### src/rtl/arbitro_pkg.sv
// Shared definitions for the weighted-round-robin FIFO arbiter.
// Word layout: [W-1:W-2] class, [W-3 -: DEST_W] destination, remainder payload.
package arbitro_pkg;

    localparam int N_CH_DEF      = 4;
    localparam int WORD_SIZE_DEF = 12;
    localparam int WEIGHT_W_DEF  = 3;
    localparam int DEST_W_DEF    = $clog2(N_CH_DEF);

    localparam int CLASS_MSB = WORD_SIZE_DEF - 1;
    localparam int DEST_MSB  = WORD_SIZE_DEF - 3;

    function automatic logic [DEST_W_DEF-1:0] dest_of(input logic [WORD_SIZE_DEF-1:0] word);
        return word[DEST_MSB -: DEST_W_DEF];
    endfunction

endpackage

### src/rtl/arbitro_rr_pick.sv
// Rotating-priority first-one search: returns the first set request at or after start_i, wrapping.
// N must be a power of two so that index arithmetic wraps naturally.
module arbitro_rr_pick #(
    parameter  int N  = 4,
    localparam int DW = $clog2(N)
) (
    input  logic [N-1:0]  req_i,
    input  logic [DW-1:0] start_i,
    output logic          found_o,
    output logic [DW-1:0] idx_o
);

    logic [DW-1:0] cand;

    // Walk from the farthest offset back to start so the nearest hit is written last.
    always_comb begin
        found_o = 1'b0;
        idx_o   = '0;
        cand    = '0;
        for (int k = N - 1; k >= 0; k--) begin
            cand = start_i + DW'(k);
            if (req_i[cand]) begin
                found_o = 1'b1;
                idx_o   = cand;
            end
        end
    end

endmodule

### src/rtl/arbitro_wrr.sv
// Weighted-round-robin / strict-priority arbiter from N_CH ingress FIFOs to N_CH egress FIFOs.
// One combinational pop per cycle; the popped word is pushed to its destination one cycle later.
module arbitro_wrr
    import arbitro_pkg::*;
#(
    parameter int N_CH      = N_CH_DEF,
    parameter int WORD_SIZE = WORD_SIZE_DEF,
    parameter int WEIGHT_W  = WEIGHT_W_DEF
) (
    input  logic                      clk,
    input  logic                      reset,
    input  logic                      mode,
    input  logic [N_CH*WEIGHT_W-1:0]  weights,
    input  logic [N_CH-1:0]           in_empty,
    input  logic [N_CH*WORD_SIZE-1:0] in_data,
    output logic [N_CH-1:0]           in_pop,
    input  logic [N_CH-1:0]           out_almost_full,
    output logic [N_CH-1:0]           out_push,
    output logic [WORD_SIZE-1:0]      out_data,
    output logic                      idle
);

    localparam int DEST_W = $clog2(N_CH);

    logic [N_CH-1:0][WORD_SIZE-1:0] head;
    logic [N_CH-1:0][WEIGHT_W-1:0]  wgt;
    logic [N_CH-1:0][DEST_W-1:0]    dst;
    logic [N_CH-1:0]                elig;

    for (genvar i = 0; i < N_CH; i++) begin : g_ch
        assign head[i] = in_data[i*WORD_SIZE +: WORD_SIZE];
        assign wgt[i]  = weights[i*WEIGHT_W +: WEIGHT_W];
        assign dst[i]  = head[i][WORD_SIZE-3 -: DEST_W];
        assign elig[i] = !in_empty[i] && !out_almost_full[dst[i]] && (wgt[i] != '0);
    end

    logic [DEST_W-1:0]   cur_q, cur_d;
    logic [WEIGHT_W-1:0] credit_q, credit_d;
    logic [N_CH-1:0]     push_q;
    logic [WORD_SIZE-1:0] data_q;
    logic                idle_q;

    logic                w_found, p_found;
    logic [DEST_W-1:0]   w_idx, p_idx;
    logic [DEST_W-1:0]   cur_nxt;

    assign cur_nxt = cur_q + DEST_W'(1);

    arbitro_rr_pick #(.N(N_CH)) u_wrr_pick (
        .req_i   (elig),
        .start_i (cur_nxt),
        .found_o (w_found),
        .idx_o   (w_idx)
    );

    arbitro_rr_pick #(.N(N_CH)) u_pri_pick (
        .req_i   (elig),
        .start_i ('0),
        .found_o (p_found),
        .idx_o   (p_idx)
    );

    logic                stay;
    logic                gnt_vld;
    logic [DEST_W-1:0]   gnt;
    logic [WEIGHT_W-1:0] base, credit_new;

    // Staying on cur requires unused credit; a weight lowered under credit ends the burst.
    assign stay = elig[cur_q] && (credit_q < wgt[cur_q]);

    always_comb begin
        gnt_vld = 1'b0;
        gnt     = '0;
        base    = '0;
        if (mode) begin
            gnt_vld = p_found;
            gnt     = p_idx;
        end else if (stay) begin
            gnt_vld = 1'b1;
            gnt     = cur_q;
            base    = credit_q;
        end else begin
            gnt_vld = w_found;
            gnt     = w_idx;
        end
        gnt_vld    = gnt_vld & reset;
        credit_new = base + WEIGHT_W'(1);

        in_pop = '0;
        if (gnt_vld) in_pop[gnt] = 1'b1;

        cur_d    = cur_q;
        credit_d = credit_q;
        if (gnt_vld && !mode) begin
            if (credit_new >= wgt[gnt]) begin
                cur_d    = gnt + DEST_W'(1);
                credit_d = '0;
            end else begin
                cur_d    = gnt;
                credit_d = credit_new;
            end
        end
    end

    always_ff @(posedge clk) begin
        if (!reset) begin
            cur_q    <= '0;
            credit_q <= '0;
        end else begin
            cur_q    <= cur_d;
            credit_q <= credit_d;
        end
    end

    always_ff @(posedge clk) begin
        if (!reset) begin
            push_q <= '0;
            data_q <= '0;
            idle_q <= 1'b1;
        end else if (gnt_vld) begin
            push_q      <= '0;
            push_q[dst[gnt]] <= 1'b1;
            data_q      <= head[gnt];
            idle_q      <= 1'b0;
        end else begin
            push_q <= '0;
            idle_q <= 1'b1;
        end
    end

    assign out_push = push_q;
    assign out_data = data_q;
    assign idle     = idle_q;

endmodule

### config.mk
export PLATFORM = asap7
export DESIGN_NAME = arbitro_wrr
export DESIGN_NICKNAME = d
export VERILOG_FILES = /design/src/rtl/arbitro_pkg.sv /design/src/rtl/arbitro_rr_pick.sv /design/src/rtl/arbitro_wrr.sv
export SDC_FILE = /design/constraint.sdc
export NUM_CORES = 1
export LEC_CHECK = 0
export BUFFER_PORTS_ARGS = -buffer_cell BUFx2_ASAP7_75t_R
export CORE_MARGIN = 1
export CORE_UTILIZATION = 53
export CORNER = TC
export DETAILED_ROUTE_END_ITERATION = 16
export PLACE_DENSITY = 0.83
export SLEW_MARGIN = 10
export SYNTH_ARGS = -nofsm -noshare
export SYNTH_HDL_FRONTEND = slang
export SYNTH_HIERARCHICAL = 1
export SYNTH_MINIMUM_KEEP_SIZE = 0
export SYNTH_SLANG_ARGS = --single-unit
### constraint.sdc
# times in ps, capacitances in fF
create_clock -name clk -period 510 [get_ports clk]
set_clock_uncertainty 5 [all_clocks]
set_input_delay 25.5 -clock clk [delete_from_list [all_inputs] [get_ports clk]]
set_output_delay 25.5 -clock clk [all_outputs]
set_load 0.5 [all_outputs]
==> Word level (Yosys, flattened, before mapping) <==
Cells that the tools add are included.
{ "totals": {"elab_cells": 109, "in_bits": 71, "output_inout_bits": 21, "ff_bits": 22} }
{ "classes": {"reduce_logical": 26, "bitwise_logic": 1, "n_lt_le_gt_ge": 15, "muxes": 56, "add_sub_neg": 6} }
{ "ops": {"columns": ["op", "count"], "rows": [
  ["2-bit by 3-bit less-than comparator with 1-bit output, second input constant", 11],
  ["12-bit binary-select mux with 2-bit select", 1],
  ["2-bit 2-to-1 mux", 12],
  ["1-bit 2-to-1 mux", 22],
  ["1-bit binary-select mux with 2-bit select", 9],
  ["3-bit 2-to-1 mux", 5],
  ["3-bit binary-select mux with 2-bit select", 2],
  ["1-bit logical AND", 12],
  ["12-bit 2-to-1 mux", 1],
  ["3-bit nonzero test", 4],
  ["1-bit zero test", 9],
  ["2-bit by 1-bit adder with 2-bit output, second input constant", 3],
  ["2-bit adder, second input constant", 2],
  ["2-bit binary-select mux with 2-bit select", 1],
  ["1-bit demux with 2-bit select", 2],
  ["2-bit by 1-bit >= comparator with 1-bit output, second input constant", 2],
  ["4-bit 2-to-1 mux", 1],
  ["3-bit by 1-bit adder with 3-bit output, second input constant", 1],
  ["3-bit >= comparator", 1],
  ["3-bit less-than comparator", 1],
  ["2-bit AND reduction", 1],
  ["1-bit bitwise AND", 1]
]} }

==> Logic depth before layout (Yosys ltp) <==
Gate-level depths: netlist (run 1).
{ "depth": {"ltp_word": 19, "depth_mapped": 15, "depth_no_buf": 13} }

==> By module <==
Netlist (run 1), hierarchy kept.
{ "modules_own_cells": {"columns": ["module", "instances", "cells_per_inst", "seq_area_each_um2", "area_each_um2"], "rows": [
  ["arbitro_wrr", 1, 313, 6.415, 33.053],
  ["arbitro_rr_pick", 2, 14, 0.000, 1.283]
]} }

==> Least setup slack after synthesis (run 1) <==
OpenSTA, ideal clock, no wires.
{ "synth_timing": {"path_type": "reg-to-reg", "startpoint": "register cur_q[0]", "endpoint": "register cur_q[0]", "setup_slack_ps": 44.7, "arrival_time_ps": 441.0, "synth_period_minus_slack_ps": 465.3, "t_required_ps": 485.7, "path_stages_with_launch": 16, "setup_ps": 19.3, "n_path_buf": 2, "cell_sequence": "DFFHQNx1 -> BUFx3 -> INVx2 -> AND2x2 -> OR2x2 -> NAND2x1 -> AO21x1 -> OA211x2 -> NOR2x1 -> AOI221x1 -> BUFx6f -> AND2x4 -> AO21x1 -> OA211x2 -> NOR2x1 -> AO211x2"} }
{ "synth_via": {"elab_chain_len": 14} }
{ "synth_rtl": {"columns": ["item", "line_no", "text"], "rows": [
  ["start: declaration", "arbitro_wrr.sv:37", "logic [DEST_W-1:0] cur_q, cur_d;"],
  ["start signal: assignment", "arbitro_wrr.sv:110", "cur_q <= cur_d;"],
  ["2-bit by 1-bit adder with 2-bit output *", "arbitro_wrr.sv:47", "assign cur_nxt = cur_q + DEST_W'(1);"],
  ["named net cur_nxt[1]", "arbitro_wrr.sv:45", "logic [DEST_W-1:0] cur_nxt;"],
  ["2-bit adder", "arbitro_rr_pick.sv:21", "cand = start_i + DW'(k);"],
  ["1-bit binary-select mux with 2-bit select", "arbitro_rr_pick.sv:22", "if (req_i[cand]) begin"],
  ["1-bit 2-to-1 mux (not written as such)", "arbitro_rr_pick.sv:22", null],
  ["2-bit 2-to-1 mux (3 in a row)", "arbitro_rr_pick.sv:22", null],
  ["2-bit 2-to-1 mux *", "arbitro_rr_pick.sv:22", null],
  ["named net w_idx[0]", "arbitro_wrr.sv:44", "logic [DEST_W-1:0] w_idx, p_idx;"],
  ["2-bit 2-to-1 mux *", "arbitro_wrr.sv:78", "end else if (stay) begin"],
  ["2-bit 2-to-1 mux *", "arbitro_wrr.sv:75", "if (mode) begin"],
  ["3-bit binary-select mux with 2-bit select", "arbitro_wrr.sv:95", "if (credit_new >= wgt[gnt]) begin"],
  ["3-bit 2-to-1 mux (not written as such)", "arbitro_wrr.sv:95", null],
  ["3-bit >= comparator", "arbitro_wrr.sv:95", null],
  ["2-bit 2-to-1 mux *", "arbitro_wrr.sv:95", null]
]} }
Mark *: on every way through the listed nets, which the timed path passes. The rest lies on a longest branch. The select of a mux whose other input is x is not followed.
A chain may end at the register's enable or synchronous reset.

==> Worst setup path in the final report (run 1) <==
{ "layout_timing": {"startpoint": "register cur_q[0]", "endpoint": "output in_pop[0]"} }
{ "layout_via": {"elab_chain_len": 15} }
{ "layout_rtl": {"columns": ["item", "line_no", "text"], "rows": [
  ["2-bit by 1-bit adder with 2-bit output", "arbitro_wrr.sv:47", null],
  ["2-bit adder", "arbitro_rr_pick.sv:21", null],
  ["1-bit binary-select mux with 2-bit select", "arbitro_rr_pick.sv:22", null],
  ["1-bit 2-to-1 mux (not written as such)", "arbitro_rr_pick.sv:22", null],
  ["2-bit 2-to-1 mux (4 in a row)", "arbitro_rr_pick.sv:22", null],
  ["2-bit 2-to-1 mux", "arbitro_wrr.sv:78", null],
  ["2-bit 2-to-1 mux", "arbitro_wrr.sv:75", null],
  ["2-bit by 3-bit less-than comparator with 1-bit output (not written as such) / 2-bit by 1-bit >= comparator with 1-bit output (equally long branches)", "arbitro_wrr.sv:90", "if (gnt_vld) in_pop[gnt] = 1'b1;"],
  ["1-bit logical AND (not written as such)", "arbitro_wrr.sv:90", null],
  ["1-bit 2-to-1 mux (not written as such)", "arbitro_wrr.sv:90", null],
  ["1-bit demux with 2-bit select", "arbitro_wrr.sv:90", null],
  ["4-bit 2-to-1 mux *", "arbitro_wrr.sv:90", null],
  ["end: declaration", "arbitro_wrr.sv:16", "output logic [N_CH-1:0] in_pop,"]
]} }
Every way passes the cells marked *; elsewhere a longest branch is shown, timed or not. The select of a mux whose other input is x is not followed.

==> results of run 1 <==
## critical path: cells and delay by family, from the launching register on
kind,cells,cell delay (ps)
buf+inv,3,84
simple gates,4,114
flops,1,65
compound gates,4,142
## where the power goes
part | switching (mW) | internal, mW | total, mW
logic | 0.0771 | 0.0837 | 0.161
registers | 0.00392 | 0.0669 | 0.0708
clock network | 0.0151 | 0.00966 | 0.0248
## timing repair
action / in CTS / in global routing
setup buffers: 0 / 0
endpoints found under the setup margin: 0 / 2
resized for setup: 0 / 1
## placed cells by master, fill, tap and decap left out, drive strengths merged, types with 9 or more instances in the layout
master and instances:
OA211 24, AO21 55, NOR2 11, OR3 13, BUF 104, AND2 57, OA21 12, TIELO 9
INV 44, DFFHQN 22, NAND2 19, AND3 21
## flip-flops by register name, summed over array words and instances, names as in the netlist
| name | cells |
|---|---|
| out_push | 4 |
| cur_q | 2 |
| credit_q | 3 |
| idle | 1 |
| out_data | 12 |
## cells by family after synthesis
kind of cell               count (synthesis)  synth area share (%)
AOI/OAI and AO/OA                        115                  35.1
and+or+nand+nor                          135                  34.5
buffers and inverters                     65                  11.0
DFF                                       22                  18.0
xor gates and xnor gates                   2                 0.901
other                                      1                 0.123
adders and majority gates                  1                 0.368
## per-layer routing
metal	vias up	GRT usage (%)
M1	1340	-
M2	1671	22.2
M3	235	19.5
M4	60	2.50
M5	0	3.02
M6	0	0
M7	-	0
## worst paths after layout
check,startpoint,end,depth (start not counted)
setup / recovery,cur_q[0],in_pop[0],11
setup reg to reg,cur_q[0],out_data[8],13
hold reg to reg,out_data[7],out_data[7],3
hold / removal,reset,credit_q[2],2
## metrics by stage
step                instances  setup slack [ps]  cell area, um2
global placement          488              38.1            43.2
floorplan                 349              44.7            36.0
detailed placement        488              28.7            43.2
CTS                       492              14.6            43.6
global route              492              3.85            43.6
finish                    492              20.4            43.6
## cell type report
cell class	instances	area, um2
clock buffer	4	0.335
fill	394	22.5
inverter	44	2.00
multi-input combinational	253	25.3
sequential	22	6.42
tap	60	1.75
tie	9	0.394
timing repair buffer	100	7.42
==> flow_metrics.py, run 1 <==
metrics = {
    "synth": {
        "synth_area_leaders": "DFFHQNx1 18%, AND2x2 14%, AO21x1 14%",
        "synth_top_area_share_pct": 18.0,
        "synth_warnings": 34,
        "ys_types": 36,
        "synthFlopType": "DFFHQNx1",
        "avgSynthCellArea_um2": 0.104,
        "synth_most_common_cell": "AND2x2",
        "postSynthCellCount": 341,
        "synth-async-reset-ratio_pct": 0,
        "synthTopCellsByCount": "56 x AND2x2, 55 x AO21x1, 40 x INVx1",
        "yosysSeqAreaShare_pct": 18.0,
        "synth_area_um2": 35.6,
        "ys_ff_latch": 22,
        "synth_top_area_cell": "DFFHQNx1",
    },
    "setup_path": {
        "crit_slowest_cell": "DFFHQNx1",
        "slowest_delay_ps": 65,
        "worstSetupPathType": "reg -> out",
        "cp-start-kind": "flip-flop",
        "crit_chain": "BUFx3 > NAND2x1 > OA211x2 > AO21x1 > OA211x2 > AO211x2 > NAND3x1 > AND3x2 > BUFx3 > AND3x1 > BUFx2",
        "worst_ep_required_time_ps": 480,
        "r2r_slack_ps": 24,
        "cp_max_fo": 13,
        "endpoint_kind": "output pin",
        "critPathArrivalTime_ps": 459,
    },
    "clock_network": {
        "path_clk_slew_ps": 36,
        "cts.path.max_buffers": 2,
        "cts-root-buf": "BUFx2",
        "cts.htree.levels": 1,
        "numCtsBuffers": 3,
        "hold_buffers": 0,
        "clkLatencyLatePin_ps": 47,
        "clkSinkCount": 22,
        "tritoncts": "built",
    },
    "timing": {
        "hold_viol_final": 0,
        "fin_tns_setup_ps": 0,
        "rsz0062_at_grt": "no",
        "drv_slew": 0,
        "worst_slew_pin_slew_ps": 117,
        "period_needed_ps": 490,
        "clock.fmax_mhz": 2040,
        "setup_viol": 0,
        "holdWs_ps": 11.6,
        "period_share_pct": 96.0,
        "slew_headroom_pct": 63.5,
    },
    "grt": {
        "grt_max_degree": 29,
        "grt_pass1_vias": 3024,
        "track_usage_pct": 9.75,
        "overflow": 0,
        "grt_pass1_wl_um": 1320,
    },
    "floorplan": {
        "rows": 30,
        "boundaryPins": 92,
        "die_w_um": 10.2,
        "die_y_um": 10.2,
        "design.core.area_um2": 66.0,
        "initial_core_util_pct": 53.9,
        "dieArea_um2": 104,
    },
    "routing": {
        "drt_iter0_markers": 87,
        "postRouteAntennaNets": 0,
        "vias_per_cell": 6.72,
        "wl_per_cell_um": 1.69,
        "wl_m4_um": 94,
        "vias": 3306,
        "top_layer": "M5",
        "wl_um": 830,
        "route.detailed.drc": 0,
        "wl_m2_um": 300,
        "m3RoutedLength_um": 384,
        "drt_pass1_iterations": 4,
    },
    "power_and_ir_drop": {
        "vdd_drop_max_mv": 1.44,
        "total_power_uw": 256,
        "power.density_nw_per_um2": 5880,
        "leakage_nw": 38.4,
    },
    "finish": {
        "n_antenna_cell": 0,
        "finish.utilization_pct": 66.0,
        "num-nets-final": 504,
        "area_delta_synth_final_pct": 22.3,
        "layout-drive-gt1-share_pct": 50.7,
    },
    "place": {
        "place_congestion": 0.540,
        "io_buffers": 91,
        "dp_hpwl_um": 706,
    },
    "hold_path": {
        "hold_class": "in -> reg",
    },
    "status": {
        "status": "finished clean",
    },
    "job": {
        "maxCapViolCount": 0,
    },
}
No activity file was read; power rests on OpenSTA's default activity.
==> inputs of run 2 (changes only) <==
--- a/config.mk
+++ b/config.mk
@@ -7,13 +7,12 @@
 export LEC_CHECK = 0
 export BUFFER_PORTS_ARGS = -buffer_cell BUFx2_ASAP7_75t_R
 export CORE_MARGIN = 1
-export CORE_UTILIZATION = 53
+export CORE_UTILIZATION = 52
 export CORNER = TC
 export DETAILED_ROUTE_END_ITERATION = 16
+export GPL_TIMING_DRIVEN = 0
 export PLACE_DENSITY = 0.83
 export SLEW_MARGIN = 10
 export SYNTH_ARGS = -nofsm -noshare
 export SYNTH_HDL_FRONTEND = slang
-export SYNTH_HIERARCHICAL = 1
-export SYNTH_MINIMUM_KEEP_SIZE = 0
 export SYNTH_SLANG_ARGS = --single-unit
==> run 2 against run 1 <==
Synthesized cell count decreased by 12%. Setup slack got worse by 1.4 ps. Register-to-register slack better by 3 ps. Combinational power shrank 19%. First-iteration DRC count fell by 11%. Sequential cell count unchanged. Die area decreased by 4.5%. Utilization up 0.87 points. Total power fell by 14%. Critical endpoint is now in_pop[3].
==> flow_metrics.py, run 2 <==
metrics = {
    "power_and_ir_drop": {
        "p_seq_share_pct": 30.6,
        "switchingPower_uw": 82.8,
        "switching_share_pct": 37.4,
        "combPwrFrac_pct": 59.0,
        "power.density_nw_per_um2": 5330,
        "power.internal_uw": 139,
        "vdd_drop_max_mv": 1.04,
        "leakage_nw": 36.0,
        "clkPwrFrac_pct": 10.3,
    },
    "clock_network": {
        "numCtsBuffers": 3,
        "clkLatencyLatePin_ps": 47,
        "cts_resized": 0,
        "tritoncts": "built",
        "cts-root-buf": "BUFx2",
        "clkSinkCount": 22,
        "path_clk_slew_ps": 41,
        "post-cts-setup-buffers": 0,
        "cts.htree.levels": 1,
        "cts.path.max_buffers": 2,
        "hold_buffers": 0,
    },
    "floorplan": {
        "dieArea_um2": 99.3,
        "die_y_um": 9.97,
        "rows": 29,
        "initial_core_util_pct": 53.1,
        "design.core.area_um2": 62.2,
        "die_w_um": 9.97,
        "boundaryPins": 92,
    },
    "synth": {
        "synth_area_leaders": "DFFHQNx1 19%, AND3x1 10%, AO21x1 8.7%",
        "synth-async-reset-ratio_pct": 0,
        "synthFlopType": "DFFHQNx1",
        "ys_ff_latch": 22,
        "synth_nets": 370,
        "avgSynthCellArea_um2": 0.110,
        "synth_comb_area_leader": "compound AO/OA/AOI/OAI gates",
        "synth_area_um2": 33.0,
        "synth-compound-area-share_pct": 42.0,
        "synth_top_area_cell": "DFFHQNx1",
        "synth_top_area_share_pct": 19.4,
        "synth_adder_area_share_pct": 0.398,
        "yosysSeqAreaShare_pct": 19.4,
        "postSynthCellCount": 299,
        "ys_types": 35,
        "synth-xor-area-share_pct": 0.486,
        "synth_warnings": 1,
        "synthTopCellsByCount": "38 x AND3x1, 38 x INVx1, 33 x AO21x1",
        "synthSimpleGateAreaFrac_pct": 28.6,
    },
    "grt": {
        "grt_max_degree": 14,
        "track_usage_pct": 10.2,
        "grt_pass1_vias": 2988,
        "overflow": 0,
        "grt_pass1_wl_um": 1340,
    },
    "hold_path": {
        "hold_class": "in -> reg",
        "min_from": "in_data[43]",
    },
    "setup_path": {
        "ff2ff_path_depth": 11,
        "path_depth": 11,
        "cp-start-kind": "flip-flop",
        "worstReg2RegStart": "cur_q[1]",
        "slowest_delay_ps": 81,
        "crit_slowest_cell": "DFFHQNx2",
        "r2r_slack_ps": 27,
        "cpLargestDelayFamily": "buffers and inverters",
        "endpoint_kind": "output pin",
        "crit_start": "cur_q[1]",
        "cp_max_fo": 10,
        "cpMostUsedCell": "BUFx2",
        "critPathArrivalTime_ps": 461,
        "reg2reg_to": "cur_q[0]",
        "crit_chain": "BUFx4f > OA211x2 > AO21x1 > MAJx2 > OA21x2 > OA21x2 > BUFx2 > NAND2x2 > BUFx2 > AND3x1 > BUFx2",
        "critPathBufInv": 4,
        "worst_ep_required_time_ps": 480,
        "worstSetupPathType": "reg -> out",
        "worstSetupEndpoint": "in_pop[3]",
    },
    "finish": {
        "nFillCells": 348,
        "finish.utilization_pct": 66.9,
        "area_delta_synth_final_pct": 25.9,
        "n_antenna_cell": 0,
        "seqCellArea_um2": 6.44,
        "multi_input_area_um2": 23.6,
        "layout-drive-gt1-share_pct": 51.5,
        "num-nets-final": 464,
        "largest_reg_flops": 12,
        "final_common_cell": "BUFx2",
        "final_cell_mix": "103 x BUFx2, 38 x INVx1, 38 x AND3x1, 33 x AO21x1, 24 x AND2x2",
        "final_cell_count_no_fill": 450,
    },
    "timing": {
        "slew_headroom_pct": 78.9,
        "hold_viol_final": 0,
        "clock.fmax_mhz": 2040,
        "period_needed_ps": 491,
        "setup_viol": 0,
        "rsz0062_at_grt": "no",
        "fin_tns_setup_ps": 0,
        "worst_slew_pin_slew_ps": 67.6,
        "period_share_pct": 96.3,
        "drv_slew": 0,
    },
    "routing": {
        "wl_per_cell_um": 1.83,
        "route.detailed.drc": 0,
        "wl_um": 823,
        "vias": 3151,
        "drt_iter0_markers": 77,
        "postRouteAntennaNets": 0,
        "vias_per_cell": 7.00,
        "drt_pass1_iterations": 4,
    },
    "job": {
        "maxCapViolCount": 0,
    },
    "place": {
        "dp_hpwl_um": 701,
        "io_buffers": 89,
        "dp_cells": 446,
        "place_congestion": 0.553,
    },
    "status": {
        "status": "finished clean",
    },
}
[run 2: cell types whose count changed in the layout (fill, tap and decap cells not counted), moves of 9 or more]
cell     change
AO21x1      -22
BUFx3        -9
AND2x2      -32
BUFx2        +9
TIELOx1      -9
AND3x1      +18
[run 2: worst min path at each step]
stage                         endpoint  slack [ps]  cells past startpoint
after floorplan           out_data[10]          52                      2
after global placement     out_data[4]          71                      3
after detailed placement  out_data[10]          70                      3
after CTS                 out_data[10]          10                      3
after global routing      out_data[10]           9                      3
final                      out_data[7]          10                      3
[run 2: logic make-up after synthesis]
kind of cell,count (synthesis)
fa+ha+maj,1
buf+inv,54
xor+xnor,1
compound gates,116
simple gates,105
flops,22
[run 2: per-layer routing]
metal	GRT usage, %	wire (um)	part of all wire [%]
M2	21.5	278	34
M3	20.8	395	48
M4	1.73	68	8.3
M5	5.53	80	9.7
M6	0	0	0
M7	0	0	0
[run 2: stage by stage]
stage	hold WS (ps)	power (mW)	cell area, um2	setup WS, ps
final	10.3	0.222	41.6	19.0
after global routing	8.59	0.229	41.6	5.79
after CTS	10.1	0.220	41.5	1.15
after detailed placement	70.5	0.200	41.2	26.5
after global placement	70.8	0.198	41.2	29.5
after floorplan	52.3	0.169	33.0	65.0
[run 2: power by group through the flow]
stage | logic (mW) | clock network (mW) | registers (mW)
finish | 0.131 | 0.0229 | 0.0679
global route | 0.137 | 0.0243 | 0.0684
CTS | 0.130 | 0.0229 | 0.0677
detailed placement | 0.130 | 0 | 0.0701
global placement | 0.128 | 0 | 0.0700
floorplan | 0.0999 | 0 | 0.0696
[run 2: worst min-delay path: cells and delay by family]
kind,cells,cell delay (ps)
AO/OA/AOI/OAI,2,46
buffers and inverters,1,15
[run 2: cell type report]
cell class / count / area share [%]
Clock inverter: 1 / 0.175
Buffer: 14 / 2.91
Timing Repair Buffer: 89 / 15.6
Multi-Input combinational cell: 223 / 56.9
Sequential cell: 22 / 15.5
Tap cell: 58 / 4.07
Clock buffer: 3 / 0.526
Inverter: 40 / 4.28
==> inputs of run 3 (changes only) <==
--- a/config.mk
+++ b/config.mk
@@ -9,6 +9,7 @@
 export CORE_MARGIN = 1
 export CORE_UTILIZATION = 52
 export CORNER = TC
+export CTS_BUF_LIST = BUFx16f_ASAP7_75t_R
 export DETAILED_ROUTE_END_ITERATION = 16
 export GPL_TIMING_DRIVEN = 0
 export PLACE_DENSITY = 0.83
==> run 3 against run 2 <==
Sequential power is 2% higher. Largest cell class unchanged. Non-clock buffer count is the same. Clock-buffer cell count did not move. Total power grew 17%. Clock power increased to 2.7 times the previous value. Die area unchanged. Via count increased by 1.0%. Setup slack improved by 3.9 ps. Critical endpoint unchanged. Design area grew 1.6%. Sequential share of layout area fell by 0.28 points.
==> flow_metrics.py, run 3 (synthesized netlist as in run 2, its figures left out) <==
metrics = {
    "timing": {
        "worst_slew_pin_slew_ps": 66.5,
        "holdWs_ps": 31.5,
        "period_needed_ps": 487,
        "period_share_pct": 95.5,
        "rsz0062_at_grt": "no",
        "fin_tns_setup_ps": 0,
        "hold_viol_final": 0,
        "setup_viol": 0,
        "drv_slew": 0,
        "slew_headroom_pct": 79.2,
        "clock.fmax_mhz": 2050,
    },
    "clock_network": {
        "clkLatencyLatePin_ps": 36,
        "numCtsBuffers": 3,
        "path_clk_slew_ps": 12,
        "hold_buffers": 0,
        "cts.htree.levels": 1,
        "tritoncts": "built",
        "cts-root-buf": "BUFx16f",
        "clkSinkCount": 22,
        "cts.path.max_buffers": 2,
    },
    "finish": {
        "layout-drive-gt1-share_pct": 51.0,
        "final_common_cell": "BUFx2",
        "final_cell_mix": "100 x BUFx2, 38 x INVx1, 38 x AND3x1, 33 x AO21x1, 24 x AND2x2",
        "num-nets-final": 464,
        "final_area_um2": 42.2,
        "nFillCells": 350,
        "largest_reg_flops": 12,
        "area_delta_synth_final_pct": 28.0,
        "multi_input_area_um2": 23.6,
        "n_antenna_cell": 0,
        "seqCellArea_um2": 6.43,
    },
    "routing": {
        "vias_per_cell": 7.08,
        "wl_um": 827,
        "drt_iter0_markers": 69,
        "wl_m2_um": 267,
        "route.detailed.drc": 0,
        "top_layer": "M5",
        "drt_pass1_iterations": 4,
        "vias": 3184,
        "wl_m4_um": 80,
        "m3RoutedLength_um": 395,
        "postRouteAntennaNets": 0,
        "wl_per_cell_um": 1.84,
    },
    "grt": {
        "track_usage_pct": 10.3,
        "grt_max_degree": 14,
        "grt_pass1_vias": 2988,
        "grt_pass1_wl_um": 1350,
        "overflow": 0,
    },
    "status": {
        "status": "finished clean",
    },
    "setup_path": {
        "cp-start-kind": "flip-flop",
        "critPathArrivalTime_ps": 457,
        "crit_slowest_cell": "DFFHQNx1",
        "endpoint_kind": "output pin",
        "worst_ep_required_time_ps": 480,
        "worstSetupPathType": "reg -> out",
        "crit_chain": "BUFx4f > OA211x2 > AO21x1 > MAJx2 > OA21x2 > OA21x2 > BUFx2 > NAND2x1 > BUFx2 > AND3x1 > BUFx2",
        "cpMostUsedCell": "BUFx2",
        "cp_max_fo": 10,
        "cpLargestDelayFamily": "buffers and inverters",
        "critPathBufInv": 4,
        "slowest_delay_ps": 73,
    },
    "floorplan": {
        "dieArea_um2": 99.3,
        "rows": 29,
        "design.core.area_um2": 62.2,
        "die_y_um": 9.97,
        "die_w_um": 9.97,
        "boundaryPins": 92,
        "initial_core_util_pct": 53.1,
    },
    "place": {
        "place_congestion": 0.553,
        "io_buffers": 89,
        "dp_hpwl_um": 701,
        "post_dp_cell_area_um2": 41.2,
    },
    "power_and_ir_drop": {
        "power.density_nw_per_um2": 6170,
        "leakage_nw": 37.3,
        "vdd_drop_max_mv": 1.84,
    },
    "job": {
        "maxCapViolCount": 0,
    },
    "hold_path": {
        "hold_class": "in -> reg",
    },
}
==> run 3: report_power, final <==
part | leakage (nW) | switching, mW | internal [mW]
clock network | 1.61 | 0.0195 | 0.0415
registers | 4.99 | 0.00380 | 0.0652
logic | 30.7 | 0.0628 | 0.0676
total | 37.3 | 0.0861 | 0.174
==> run 3: final timing paths <==
check | start | end | slack (ps) | cells past startpoint
setup / recovery | cur_q[1] | in_pop[3] | 23 | 11
hold / removal | in_data[22] | out_data[10] | 32 | 3
setup reg to reg | cur_q[1] | cur_q[0] | 27 | 11
hold reg to reg | out_data[10] | out_data[10] | 72 | 3
==> run 3: final cells by class <==
class | count | share of cell area, %
Inverter | 40 | 4.21
Clock inverter | 1 | 0.173
Buffer | 14 | 2.87
Timing Repair Buffer | 89 | 15.4
Multi-Input combinational cell | 223 | 55.9
Sequential cell | 22 | 15.2
Tap cell | 58 | 4.01
Clock buffer | 3 | 2.28
==> run 3: tightest hold or removal path, stage by stage <==
cell     delay, ps
BUFx2           15
AO221x1         26
AO21x1          20
==> run 3: stage by stage <==
| stage | setup slack, ps | util, % | instances | power [mW] |
|---|---|---|---|---|
| finish | 22.9 | 67.9 | 450 | 0.260 |
| global route | 11.1 | 67.9 | 450 | 0.269 |
| CTS | 19.8 | 67.9 | 450 | 0.260 |
| detailed placement | 26.5 | 66.2 | 446 | 0.200 |
| global placement | 29.5 | 66.2 | 446 | 0.198 |
| floorplan | 65.0 | - | 299 | 0.169 |
==> run 3: per-layer routing <==
metal	global-route usage, %	up-vias
M1	-	1276
M5	5.61	0
M6	0	0
M2	21.6	1605
M4	1.81	76
M3	21.0	227
M7	0	-
==> run 3: what timing repair did <==
item                       CTS  global route
setup endpoints to repair    0             1
gates resized for setup      0             1
setup buffers                0             0
